==> config.mk <==
export PLATFORM = ihp-sg13g2
export DESIGN_NAME = wb_stage
export DESIGN_NICKNAME = d
export VERILOG_FILES = /design/src/rtl/wb_stage_pkg.sv /design/src/rtl/wb_load_align.sv /design/src/rtl/wb_stage.sv
export SDC_FILE = /design/constraint.sdc
export NUM_CORES = 1
export LEC_CHECK = 0
export BUFFER_PORTS_ARGS = -buffer_cell sg13g2_buf_2
export CAP_MARGIN = 30
export CORE_MARGIN = 30
export CORE_UTILIZATION = 55
export CTS_BUF_LIST = sg13g2_buf_8
export DETAILED_ROUTE_END_ITERATION = 10
export HOLD_SLACK_MARGIN = 0.15
export PLACE_DENSITY = 0.9
export SYNTH_ARGS = -nofsm -noshare
export SYNTH_HDL_FRONTEND = slang
export SYNTH_SLANG_ARGS = --single-unit
==> constraint.sdc <==
create_clock -name clk -period 1.85 [get_ports clk]
set_input_delay 0.37 -clock clk [delete_from_list [all_inputs] [get_ports clk]]
set_output_delay 0.37 -clock clk [all_outputs]
set_load 0.03 [all_outputs]
==> src/rtl/wb_stage_pkg.sv <==
// Shared constants for the writeback stage and its decode-side users.
// Latency: n/a (declarations only).
// Backpressure: n/a.
package wb_stage_pkg;

    // Load size encodings; any value above LD_WORD is also a full word.
    localparam logic [1:0] LD_BYTE = 2'd0;
    localparam logic [1:0] LD_HALF = 2'd1;
    localparam logic [1:0] LD_WORD = 2'd2;

    // Register 0 is hardwired: writes to it are consumed and dropped.
    localparam logic [4:0] REG_ZERO = 5'd0;

    // Register aliases shared with decode.
    localparam logic [4:0] ZERO = 5'd0;
    localparam logic [4:0] AT   = 5'd1;
    localparam logic [4:0] V0   = 5'd2;
    localparam logic [4:0] V1   = 5'd3;
    localparam logic [4:0] A0   = 5'd4;
    localparam logic [4:0] A1   = 5'd5;
    localparam logic [4:0] A2   = 5'd6;
    localparam logic [4:0] A3   = 5'd7;
    localparam logic [4:0] T0   = 5'd8;
    localparam logic [4:0] T1   = 5'd9;
    localparam logic [4:0] T2   = 5'd10;
    localparam logic [4:0] T3   = 5'd11;
    localparam logic [4:0] T4   = 5'd12;
    localparam logic [4:0] T5   = 5'd13;
    localparam logic [4:0] T6   = 5'd14;
    localparam logic [4:0] T7   = 5'd15;
    localparam logic [4:0] S0   = 5'd16;
    localparam logic [4:0] S1   = 5'd17;
    localparam logic [4:0] S2   = 5'd18;
    localparam logic [4:0] S3   = 5'd19;
    localparam logic [4:0] S4   = 5'd20;
    localparam logic [4:0] S5   = 5'd21;
    localparam logic [4:0] S6   = 5'd22;
    localparam logic [4:0] S7   = 5'd23;
    localparam logic [4:0] T8   = 5'd24;
    localparam logic [4:0] T9   = 5'd25;
    localparam logic [4:0] K0   = 5'd26;
    localparam logic [4:0] K1   = 5'd27;
    localparam logic [4:0] GP   = 5'd28;
    localparam logic [4:0] SP   = 5'd29;
    localparam logic [4:0] FP   = 5'd30;
    localparam logic [4:0] RA   = 5'd31;

endpackage

==> src/rtl/wb_load_align.sv <==
// Little-endian lane select plus sign/zero extension of a raw load word.
// Latency: purely combinational.
// Backpressure: none.
module wb_load_align
    import wb_stage_pkg::*;
(
    input  logic [31:0] ld_word,
    input  logic [1:0]  ld_addr_lo,
    input  logic [1:0]  ld_size,
    input  logic        ld_signed,
    output logic [31:0] aligned
);

    logic [7:0]  byte_lane;
    logic [15:0] half_lane;

    // Pick the addressed lanes, then extend according to size and signedness.
    always_comb begin
        byte_lane = ld_word[7:0];
        case (ld_addr_lo)
            2'd0: byte_lane = ld_word[7:0];
            2'd1: byte_lane = ld_word[15:8];
            2'd2: byte_lane = ld_word[23:16];
            default: byte_lane = ld_word[31:24];
        endcase
        // Halfword alignment ignores address bit 0.
        half_lane = ld_addr_lo[1] ? ld_word[31:16] : ld_word[15:0];

        aligned = ld_word;
        if (ld_size == LD_BYTE) begin
            aligned = {{24{ld_signed & byte_lane[7]}}, byte_lane};
        end else if (ld_size == LD_HALF) begin
            aligned = {{16{ld_signed & half_lane[15]}}, half_lane};
        end
    end

endmodule

==> src/rtl/wb_stage.sv <==
// Writeback merge of ALU and load results into one registered regfile write.
// Latency: 1 cycle from acceptance to write; a load colliding with ALU waits in hold.
// Backpressure: ALU never stalls; ld_ready drops while the one-entry hold is full.
module wb_stage
    import wb_stage_pkg::*;
#(
    parameter int DW = 32,
    parameter int AW = 5
)
(
    input  logic          clk,
    input  logic          reset,
    input  logic          alu_valid,
    input  logic [AW-1:0] alu_dst,
    input  logic [DW-1:0] alu_data,
    input  logic          ld_valid,
    output logic          ld_ready,
    input  logic [AW-1:0] ld_dst,
    input  logic [DW-1:0] ld_word,
    input  logic [1:0]    ld_addr_lo,
    input  logic [1:0]    ld_size,
    input  logic          ld_signed,
    input  logic [AW-1:0] chk_reg0,
    input  logic [AW-1:0] chk_reg1,
    output logic          hazard,
    output logic          reg_wren,
    output logic [AW-1:0] w_reg0,
    output logic [DW-1:0] w_data
);

    logic          wren_q, wren_d;
    logic [AW-1:0] wreg_q, wreg_d;
    logic [DW-1:0] wdata_q, wdata_d;
    logic          hold_vld_q, hold_vld_d;
    logic [AW-1:0] hold_dst_q, hold_dst_d;
    logic [DW-1:0] hold_data_q, hold_data_d;

    logic [DW-1:0] ld_aligned;
    logic          ld_xfer;
    logic          ld_live;
    logic          alu_take;

    // Alignment happens at transfer so the hold buffer stores final data.
    wb_load_align u_align (
        .ld_word    (ld_word),
        .ld_addr_lo (ld_addr_lo),
        .ld_size    (ld_size),
        .ld_signed  (ld_signed),
        .aligned    (ld_aligned)
    );

    assign ld_ready = !hold_vld_q;
    assign ld_xfer  = ld_valid && ld_ready;
    assign ld_live  = ld_xfer && (ld_dst != REG_ZERO);
    assign alu_take = alu_valid && (alu_dst != REG_ZERO);

    // Arbitrate ALU > held entry > new load into the output slot.
    always_comb begin
        wren_d      = 1'b0;
        wreg_d      = wreg_q;
        wdata_d     = wdata_q;
        hold_vld_d  = hold_vld_q;
        hold_dst_d  = hold_dst_q;
        hold_data_d = hold_data_q;
        if (alu_take) begin
            wren_d  = 1'b1;
            wreg_d  = alu_dst;
            wdata_d = alu_data;
            // A load can only transfer when hold is empty, so it never overwrites.
            if (ld_live) begin
                hold_vld_d  = 1'b1;
                hold_dst_d  = ld_dst;
                hold_data_d = ld_aligned;
            end
        end else if (hold_vld_q) begin
            wren_d     = 1'b1;
            wreg_d     = hold_dst_q;
            wdata_d    = hold_data_q;
            hold_vld_d = 1'b0;
        end else if (ld_live) begin
            wren_d  = 1'b1;
            wreg_d  = ld_dst;
            wdata_d = ld_aligned;
        end
    end

    // Output slot and hold buffer state; reset drops any pending write.
    always_ff @(posedge clk) begin
        if (reset) begin
            wren_q      <= 1'b0;
            wreg_q      <= '0;
            wdata_q     <= '0;
            hold_vld_q  <= 1'b0;
            hold_dst_q  <= '0;
            hold_data_q <= '0;
        end else begin
            wren_q      <= wren_d;
            wreg_q      <= wreg_d;
            wdata_q     <= wdata_d;
            hold_vld_q  <= hold_vld_d;
            hold_dst_q  <= hold_dst_d;
            hold_data_q <= hold_data_d;
        end
    end

    // Register 0 is never a real dependency, so it never raises hazard.
    always_comb begin
        hazard = 1'b0;
        if (chk_reg0 != REG_ZERO) begin
            hazard = hazard || (hold_vld_q && hold_dst_q == chk_reg0)
                            || (wren_q && wreg_q == chk_reg0);
        end
        if (chk_reg1 != REG_ZERO) begin
            hazard = hazard || (hold_vld_q && hold_dst_q == chk_reg1)
                            || (wren_q && wreg_q == chk_reg1);
        end
    end

    assign reg_wren = wren_q;
    assign w_reg0   = wreg_q;
    assign w_data   = wdata_q;

endmodule

==> results of run 1 <==
## worst max-delay path by stage
stage                        from          to  slack (ns)  cells after the start
finish                  w_reg0[4]      hazard        0.21                      6
floorplan           ld_addr_lo[0]  w_data[23]        0.48                      8
detailed placement  ld_addr_lo[1]  w_data[18]        0.15                      9
global placement       alu_dst[2]  w_data[17]        0.25                      8
global route            w_reg0[4]      hazard        0.14                      6
CTS                     w_reg0[4]      hazard        0.21                      6
## cell families (layout without fill, tap and decap cells)
kind of cell / after synthesis / in the layout / synth area share, %
compound gates: 215 / 215 / 26.8
simple gates: 170 / 170 / 17.0
flops: 76 / 76 / 43.3
buf+inv: 65 / 234 / 7.17
xor+xnor: 20 / 20 / 3.37
mux: 11 / 11 / 2.34
other cells: 1 / 76 / 0.0844
## synth_stat cells (16+ instances only)
library cell / instances / area (um2)
o21ai_1: 51 / 463
nand2_1: 43 / 312
nor2_1: 44 / 319
a221oi_1: 39 / 566
a21oi_1: 80 / 726
buf_2: 20 / 181
buf_1: 26 / 189
a21o_1: 30 / 381
dfrbpq_1: 76 / 3720
nor2b_1: 19 / 172
nand3_1: 17 / 154
xor2_1: 16 / 232
## registers in the layout, summed over array words and instances (netlist names)
signal / cells
hold_data_q: 32
hold_dst_q: 5
hold_vld_q: 1
reg_wren: 1
w_data: 32
w_reg0: 5
## layer usage
metal   up-vias  track usage, %
Metal3      306            12.8
Metal2     2302            24.0
Metal5        -               0
Metal4        8           0.924
Metal1     2471               -
## worst reg2reg max path, stage by stage (launching register included)
cell      delay (ns)
dfrbpq_1        0.21
buf_1           0.15
inv_1           0.17
nand2_1         0.15
a21oi_2         0.23
buf_2           0.19
a221oi_1        0.11
a21o_1          0.13
## area by class of cell
| cell class | count | area (um2) |
|---|---|---|
| inverter | 13 | 70.8 |
| multi-input combinational | 416 | 4260 |
| tie | 76 | 552 |
| fill | 750 | 4830 |
| clock buffer | 17 | 401 |
| sequential | 76 | 3720 |
| clock inverter | 4 | 21.8 |
| timing repair buffer | 200 | 1710 |
## per-stage QoR
step / hold slack [ns] / util [%] / setup WS (ns) / std cells / instance area (um2)
6_report: 0.298 / 69.0 / 0.207 / 802 / 10700
5_1_grt: 0.320 / 69.0 / 0.140 / 802 / 10700
4_1_cts: 0.298 / 69.0 / 0.214 / 802 / 10700
3_5_place_dp: 0.289 / 66.2 / 0.146 / 781 / 10300
3_3_place_gp: 0.286 / 66.2 / 0.247 / 781 / 10300
2_1_floorplan: 0.284 / - / 0.481 / 633 / 9150
## power groups by stage
stage / logic (mW) / registers (mW) / clock network, mW
floorplan: 0.337 / 2.49 / 0
global placement: 0.605 / 2.43 / 0
detailed placement: 0.630 / 2.44 / 0
CTS: 0.633 / 2.42 / 1.13
global route: 0.698 / 2.43 / 1.19
finish: 0.640 / 2.42 / 1.11
==> impl_metrics.toml, run 1 <==
[yosys]
avgSynthCellArea_um2 = 15.4
yosysWarnings = 1
synth_seq_area_share_pct = 43.3
synthCells = 558
synth_flop_cell = "dfrbpq_1"
synth_seq_cells = 76
synthesis.area_um2 = 8600
ys_types = 34

[routing]
metal3_length_um = 9240
wire_per_inst_um = 29.2
top_layer = "Metal5"
dr.first_iter.drc_count = 408
route.antenna.remaining_nets = 0
wl_metal4_um = 1980
num_vias = 5087
via_per_inst = 6.34
metal2_length_um = 12200
drc_errors = 0
routed_wirelength_um = 23400
first_pass_iters = 5

[pwr]
peakVddDrop_uv = 7220
seqPwrFrac_pct = 58.0
comb_power_share_pct = 15.3
leakage_nw = 368
intPower_mw = 3.30
p_total_mw = 4.18
clockPowerShare_pct = 26.7
switching_share_pct = 21.1
p_per_area_nw_per_um2 = 389
power_switching_mw = 0.880

[status]
status = "finished with violations"
violations = "max-fanout violations"

[grt]
grt-ovfl-total = 0
grt_max_degree = 17
antenna_found_initial = 0
grt_pass1_wl_um = 34800
grt_pass1_vias = 5005
grtUsageTotal_pct = 9.11

[worst_setup_path]
crit_type = "flop to primary output"
endpoint_kind = "primary output"
worstPathMaxFanout = 4
critical_path_required_ns = 1.48
path_cells = "xor2_1, nor4_1, nand3_1, a22oi_1, or2_1, buf_2"
crit-reg2reg-launch = "hold_vld_q"
path_buf_inv = 1
r2r_end = "w_data[18]"
r2r_slack_ns = 0.40
cp-start-kind = "flop"
r2r_cells = 7
max_stage_delay_ns = 0.23
crit_path_top_delay_cell = "dfrbpq_1"
cp.arrival_ns = 1.27
critical-path-top-delay-family = "simple AND/OR/NAND/NOR gates"

[floorplanning]
die_h_um = 185
core_um2 = 15600
ios = 133
start_util_pct = 55.3
dieArea_um2 = 34300
num_tap_cells = 0
rows = 33
chipWidth_um = 185

[finish]
n_antenna_cell = 0
layout_common_cells = "buf_2, a21oi_1, dfrbpq_1, tiehi, buf_1"
final_common_cell = "buf_2"
syn_to_final_growth_pct = 24.8
drive_gt1_share_pct = 20.0
final_net_count = 893

[hold_path]
hold-path-endpoint = "w_data[6]"
worstHoldPathCells = 2
hold_path.startpoint = "w_data[6]"
hp-class = "flop to flop"

[clocking]
cts_root_buf = "buf_8"
post-cts-setup-buffers = 0
ctsResizeCount = 0
cts-buffers-inserted = 17
clk_pin_slew_ns = 0.03
clock_latency_ns = 0.22
cts_htree_levels = 4
cts_tree = "built"
clock-sinks = 76
ctsHoldBuffers = 0
clockBufferDepth = 2

[timing]
slew_violations = 0
setup_viol = 0
period_share_pct = 88.8
skew_ns = 0.00277
slew_headroom_pct = 87.4
rsz0062_at_grt = "false"
finalHoldViolations = 0
drv_fanout = 1
fmax_mhz = 609
worst_slew_pin_slew_ns = 0.317
fin_setup_tns_ns = 0
fin_crit_ns = 1.64

[placement]
port_buffers = 132
place_congestion = 0.558
post-dp-hpwl_um = 19600

[flow_run]
drv_cap = 0
No activity file was read; power rests on OpenSTA's default activity.
==> run 2: changes to the inputs <==
--- a/config.mk
+++ b/config.mk
@@ -5,6 +5,7 @@
 export SDC_FILE = /design/constraint.sdc
 export NUM_CORES = 1
 export LEC_CHECK = 0
+export ABC_AREA = 1
 export BUFFER_PORTS_ARGS = -buffer_cell sg13g2_buf_2
 export CAP_MARGIN = 30
 export CORE_MARGIN = 30
@@ -12,7 +13,7 @@
 export CTS_BUF_LIST = sg13g2_buf_8
 export DETAILED_ROUTE_END_ITERATION = 10
 export HOLD_SLACK_MARGIN = 0.15
-export PLACE_DENSITY = 0.9
+export PLACE_DENSITY = 0.89
 export SYNTH_ARGS = -nofsm -noshare
 export SYNTH_HDL_FRONTEND = slang
 export SYNTH_SLANG_ARGS = --single-unit
==> run 2 against run 1 <==
Net effect: the flow still finishes with violations (max-fanout violations); core utilization grew 0.96 points; clock power is essentially flat; first-iteration DRC count decreased by 14%; sequential share of layout area down 1.0 points; synthesized cell count grew 21%; global-route usage decreased by 0.13 points; critical endpoint is now ld_ready; largest cell class unchanged.
==> impl_metrics.toml, run 2 <==
[status]
status = "finished with violations"
violations = "max-fanout violations"

[grt]
antenna_found_initial = 0
grt_max_degree = 17
grt_pass1_vias = 5326
grt_pass1_wl_um = 36500
grtUsageTotal_pct = 8.98
grt-ovfl-total = 0

[yosys]
avgSynthCellArea_um2 = 13.2
ys_types = 27
synth_flop_cell = "dfrbpq_1"
yosysMostFrequentCell = "nand2_1"
synth_seq_area_share_pct = 41.8
yosysWarnings = 1
ys_top_cells_by_count = "nand2_1, a21oi_1, o21ai_1"
synthesis.area_um2 = 8910
synthCells = 677
yosysTopAreaCell = "dfrbpq_1"
yosysTopAreaCellShare_pct = 41.8
synth_seq_cells = 76
netlist_top_cells_area = "dfrbpq_1, a21oi_1, o21ai_1"

[placement]
port_buffers = 132
place_congestion = 0.566
post-dp-hpwl_um = 20300
post-place-ws_ns = 0.118

[flow_run]
drv_cap = 0

[pwr]
p_per_area_nw_per_um2 = 385
peakVddDrop_uv = 7510
leakage_nw = 354

[clocking]
cts-buffers-inserted = 17
clk_pin_slew_ns = 0.03
cts_htree_levels = 4
cts_root_buf = "buf_8"
ctsHoldBuffers = 0
clock_latency_ns = 0.23
ctsResizeCount = 0
post-cts-setup-buffers = 0
clockBufferDepth = 2
cts_tree = "built"
clock-sinks = 76

[floorplanning]
dieArea_um2 = 35100
rows = 33
start_util_pct = 56.4
ios = 133
num_tap_cells = 0
chipWidth_um = 187
core_um2 = 15800
die_h_um = 187

[routing]
dr.first_iter.drc_count = 349
route.antenna.remaining_nets = 0
first_pass_iters = 5
wire_per_inst_um = 26.2
routed_wirelength_um = 24100
via_per_inst = 5.91
drc_errors = 0
num_vias = 5444

[timing]
slew_headroom_pct = 84.9
fmax_mhz = 588
fin_crit_ns = 1.70
drv_fanout = 1
fin_setup_tns_ns = 0
worst_slew_pin_slew_ns = 0.378
layout_setup_ws_ns = 0.150
finalHoldViolations = 0
slew_violations = 0
skew_ns = 0.00458
rsz0062_at_grt = "false"
period_share_pct = 91.9
setup_viol = 0

[worst_setup_path]
cp-start-kind = "flop"
r2r_end = "w_data[23]"
max_stage_delay_ns = 0.28
critical-path-top-delay-family = "buffers and inverters"
cp.arrival_ns = 1.33
path_common_cell = "buf_1"
path_buf_inv = 5
worstPathMaxFanout = 8
crit-reg2reg-launch = "hold_vld_q"
r2r_slack_ns = 0.41
critical_path_required_ns = 1.48
crit_type = "flop to primary output"
r2r_cells = 8
path_cells = "inv_4, buf_1, buf_1, buf_1, buf_2"
crit_path_top_delay_cell = "dfrbpq_1"
endpoint_kind = "primary output"

[finish]
final_net_count = 1012
final_common_cell = "nand2_1"
layout_common_cells = "nand2_1, buf_2, a21oi_1, o21ai_1"
syn_to_final_growth_pct = 24.0
drive_gt1_share_pct = 18.9
n_antenna_cell = 0

[hold_path]
hold-path-endpoint = "w_data[28]"
hp-class = "flop to flop"
hold_path.startpoint = "w_data[28]"
worstHoldPathCells = 2
-- run 2: changes by cell type after synthesis, moves of 9 or more --
cell and delta:
nand4_1 +18, nor2_1 -33, mux2_1 -10, xor2_1 -12
nand3_1 -11, a221oi_1 -38, a21oi_1 +44, nand2_1 +100
o21ai_1 +71, and2_1 -11, nand2_2 +12, inv_1 +42
and3_1 -9, a21o_1 -30
-- run 2: final cells by class --
type | count | area, um2
clock buffer | 17 | 401
clock inverter | 4 | 21.8
fill | 820 | 4750
inverter | 60 | 365
multi-input combinational | 489 | 4290
sequential | 76 | 3720
tie | 76 | 552
timing repair buffer | 199 | 1700
-- run 2: worst register-to-register path: stages (launching register included) --
cell      delay, ns
dfrbpq_1       0.28
inv_4          0.06
buf_1          0.17
buf_1          0.20
buf_1          0.23
o21ai_1        0.11
a21oi_1        0.09
nand2_1        0.07
a21oi_1        0.09
-- run 2: worst max-delay path by stage --
| stage | from | cells past startpoint | to | slack [ns] |
|---|---|---|---|---|
| after floorplan | alu_dst[0] | 13 | w_data[21] | 0.55 |
| after global placement | alu_dst[0] | 11 | w_data[19] | 0.23 |
| after detailed placement | alu_dst[0] | 11 | w_data[23] | 0.12 |
| after CTS | hold_vld_q | 5 | ld_ready | 0.14 |
| after global routing | hold_vld_q | 5 | ld_ready | 0.05 |
| final | hold_vld_q | 5 | ld_ready | 0.15 |
-- run 2: report_power, final --
group | switching, mW | internal (mW)
Clock | 0.458 | 0.675
Combinational | 0.437 | 0.241
Sequential | 0.0579 | 2.38
-- run 2: logic make-up (layout without fill, tap and decap cells) --
logic type / after synthesis / after routing / synth area share, %
xor gates and xnor gates: 8 / 8 / 1.30
buffers and inverters: 111 / 280 / 9.94
AOI/OAI and AO/OA: 256 / 256 / 26.3
other: 1 / 76 / 0.0815
and+or+nand+nor: 225 / 225 / 20.6
DFF: 76 / 76 / 41.8
-- run 2: layer usage --
layer / vias up / wire (um) / GRT usage [%]
Metal4: 8 / 1760 / 0.777
Metal5: - / 35 / 0
Metal3: 264 / 10300 / 13.4
Metal1: 2743 / - / -
Metal2: 2429 / 12100 / 22.8
-- run 2: per-stage QoR --
step	cell area, um2	cells	power [mW]	util [%]	hold slack [ns]
finish	11100	921	4.25	69.9	0.303
global route	11100	921	4.40	69.9	0.316
CTS	11100	921	4.26	69.9	0.307
detailed placement	10600	900	3.13	67.3	0.298
global placement	10600	900	3.10	67.3	0.295
floorplan	9450	752	2.87	-	0.310
==> run 3: changes to the inputs <==
--- a/config.mk
+++ b/config.mk
@@ -13,7 +13,7 @@
 export CTS_BUF_LIST = sg13g2_buf_8
 export DETAILED_ROUTE_END_ITERATION = 10
 export HOLD_SLACK_MARGIN = 0.15
-export PLACE_DENSITY = 0.89
+export PLACE_DENSITY = 0.85
 export SYNTH_ARGS = -nofsm -noshare
 export SYNTH_HDL_FRONTEND = slang
 export SYNTH_SLANG_ARGS = --single-unit
==> run 3 against run 2 <==
Net effect: the run still ends with max-fanout violations unresolved; first-iteration DRC count increased by 11%; final cell count increased by 0.65%; hold slack improved by 0.0029 ns; sequential cell count unchanged; cell area increased by 0.31%; critical endpoint is now hazard; largest cell class unchanged.
==> impl_metrics.toml, run 3 (synthesis gave the netlist of run 2 again) <==
[status]
status = "finished with violations"
violations = "max-fanout violations"

[timing]
rsz0062_at_grt = "false"
slew_violations = 0
fin_setup_tns_ns = 0
fin_crit_ns = 1.51
worst_slew_pin_slew_ns = 0.389
finalHoldViolations = 0
layout_setup_ws_ns = 0.345
slew_headroom_pct = 84.5
drv_fanout = 1
skew_ns = 0.00484
setup_viol = 0
period_share_pct = 81.4
fmax_mhz = 664

[placement]
port_buffers = 132
post-dp-hpwl_um = 19500
dp_cells = 906
post-place-ws_ns = 0.202
place_congestion = 0.576

[clocking]
cts_root_buf = "buf_8"
ctsResizeCount = 0
post-cts-setup-buffers = 0
ctsHoldBuffers = 0
cts_htree_levels = 4
cts-buffers-inserted = 17
clk_pin_slew_ns = 0.03
clock-sinks = 76
clock_latency_ns = 0.23
cts_tree = "built"
clockBufferDepth = 2

[hold_path]
hp-class = "flop to flop"

[worst_setup_path]
crit-reg2reg-launch = "hold_vld_q"
r2r_cells = 8
crit_start = "hold_vld_q"
endpoint_kind = "primary output"
worstPathMaxFanout = 8
cp.arrival_ns = 1.14
cp-start-kind = "flop"
r2r_end = "w_data[24]"
r2r_slack_ns = 0.44
critical_path_required_ns = 1.48
crit_type = "flop to primary output"
cp-endpoint = "hazard"

[finish]
final_core_util_pct = 70.1
regArea_um2 = 3720
fin_cells = 927
final_common_cell = "nand2_1"
syn_to_final_growth_pct = 24.4
multi_input_area_um2 = 4290
layout_common_cells = "nand2_1, buf_2, a21oi_1, o21ai_1"
n_antenna_cell = 0
drive_gt1_share_pct = 18.6
n_fill_cell = 821
final_net_count = 1018

[floorplanning]
ios = 133
dieArea_um2 = 35100
die_h_um = 187
chipWidth_um = 187
num_tap_cells = 0
rows = 33
core_um2 = 15800
start_util_pct = 56.4

[grt]
grt_pass1_wl_um = 35500
antenna_found_initial = 0
grtUsageTotal_pct = 8.70
grt_max_degree = 17
grt-ovfl-total = 0
grt_pass1_vias = 5328

[routing]
metal3_length_um = 9820
wire_per_inst_um = 25.1
via_per_inst = 5.85
drc_errors = 0
route.antenna.remaining_nets = 0
top_layer = "Metal5"
metal2_length_um = 12100
wl_metal4_um = 1290
routed_wirelength_um = 23200
dr.first_iter.drc_count = 389
num_vias = 5427
first_pass_iters = 5

[pwr]
leakage_nw = 350
p_total_mw = 4.24
p_per_area_nw_per_um2 = 383
peakVddDrop_uv = 9880

[flow_run]
drv_cap = 0
[run 3: per-layer routing]
layer / track usage (%) / vias to the layer above
Metal5: 0 / -
Metal4: 0.493 / 4
Metal3: 13.0 / 214
Metal2: 22.4 / 2457
Metal1: - / 2752
[run 3: critical path, stage by stage (launching register included)]
cell	delay, ns
dfrbpq_1	0.29
inv_4	0.07
a21oi_1	0.08
nand4_1	0.14
o21ai_1	0.11
nand2_1	0.07
nand2_1	0.04
buf_2	0.11
[run 3: layout make-up]
| cell class | count | area share (%) |
|---|---|---|
| timing repair buffer | 205 | 15.6 |
| inverter | 60 | 3.29 |
| multi-input combinational | 489 | 38.7 |
| clock inverter | 4 | 0.196 |
| clock buffer | 17 | 3.62 |
| sequential | 76 | 33.6 |
| tie | 76 | 4.97 |
[run 3: how the worst min path moves through the flow]
stage	start	endpoint	depth (start not counted)
after global placement	w_data[17]	w_data[17]	2
after global routing	w_data[15]	w_data[15]	2
after floorplan	hold_dst_q[1]	hold_dst_q[1]	2
after CTS	w_data[16]	w_data[16]	2
after detailed placement	w_data[27]	w_data[27]	2
final	w_data[20]	w_data[20]	2
[run 3: through the flow]
stage | area (um2) | hold slack, ns
floorplan | 9450 | 0.310
global placement | 10700 | 0.295
detailed placement | 10700 | 0.304
CTS | 11100 | 0.313
global route | 11100 | 0.328
finish | 11100 | 0.306
[run 3: power breakdown]
| part | internal [mW] | switching (mW) | total [mW] |
|---|---|---|---|
| logic | 0.242 | 0.432 | 0.674 |
| clock network | 0.674 | 0.454 | 1.13 |
| registers | 2.38 | 0.0575 | 2.44 |
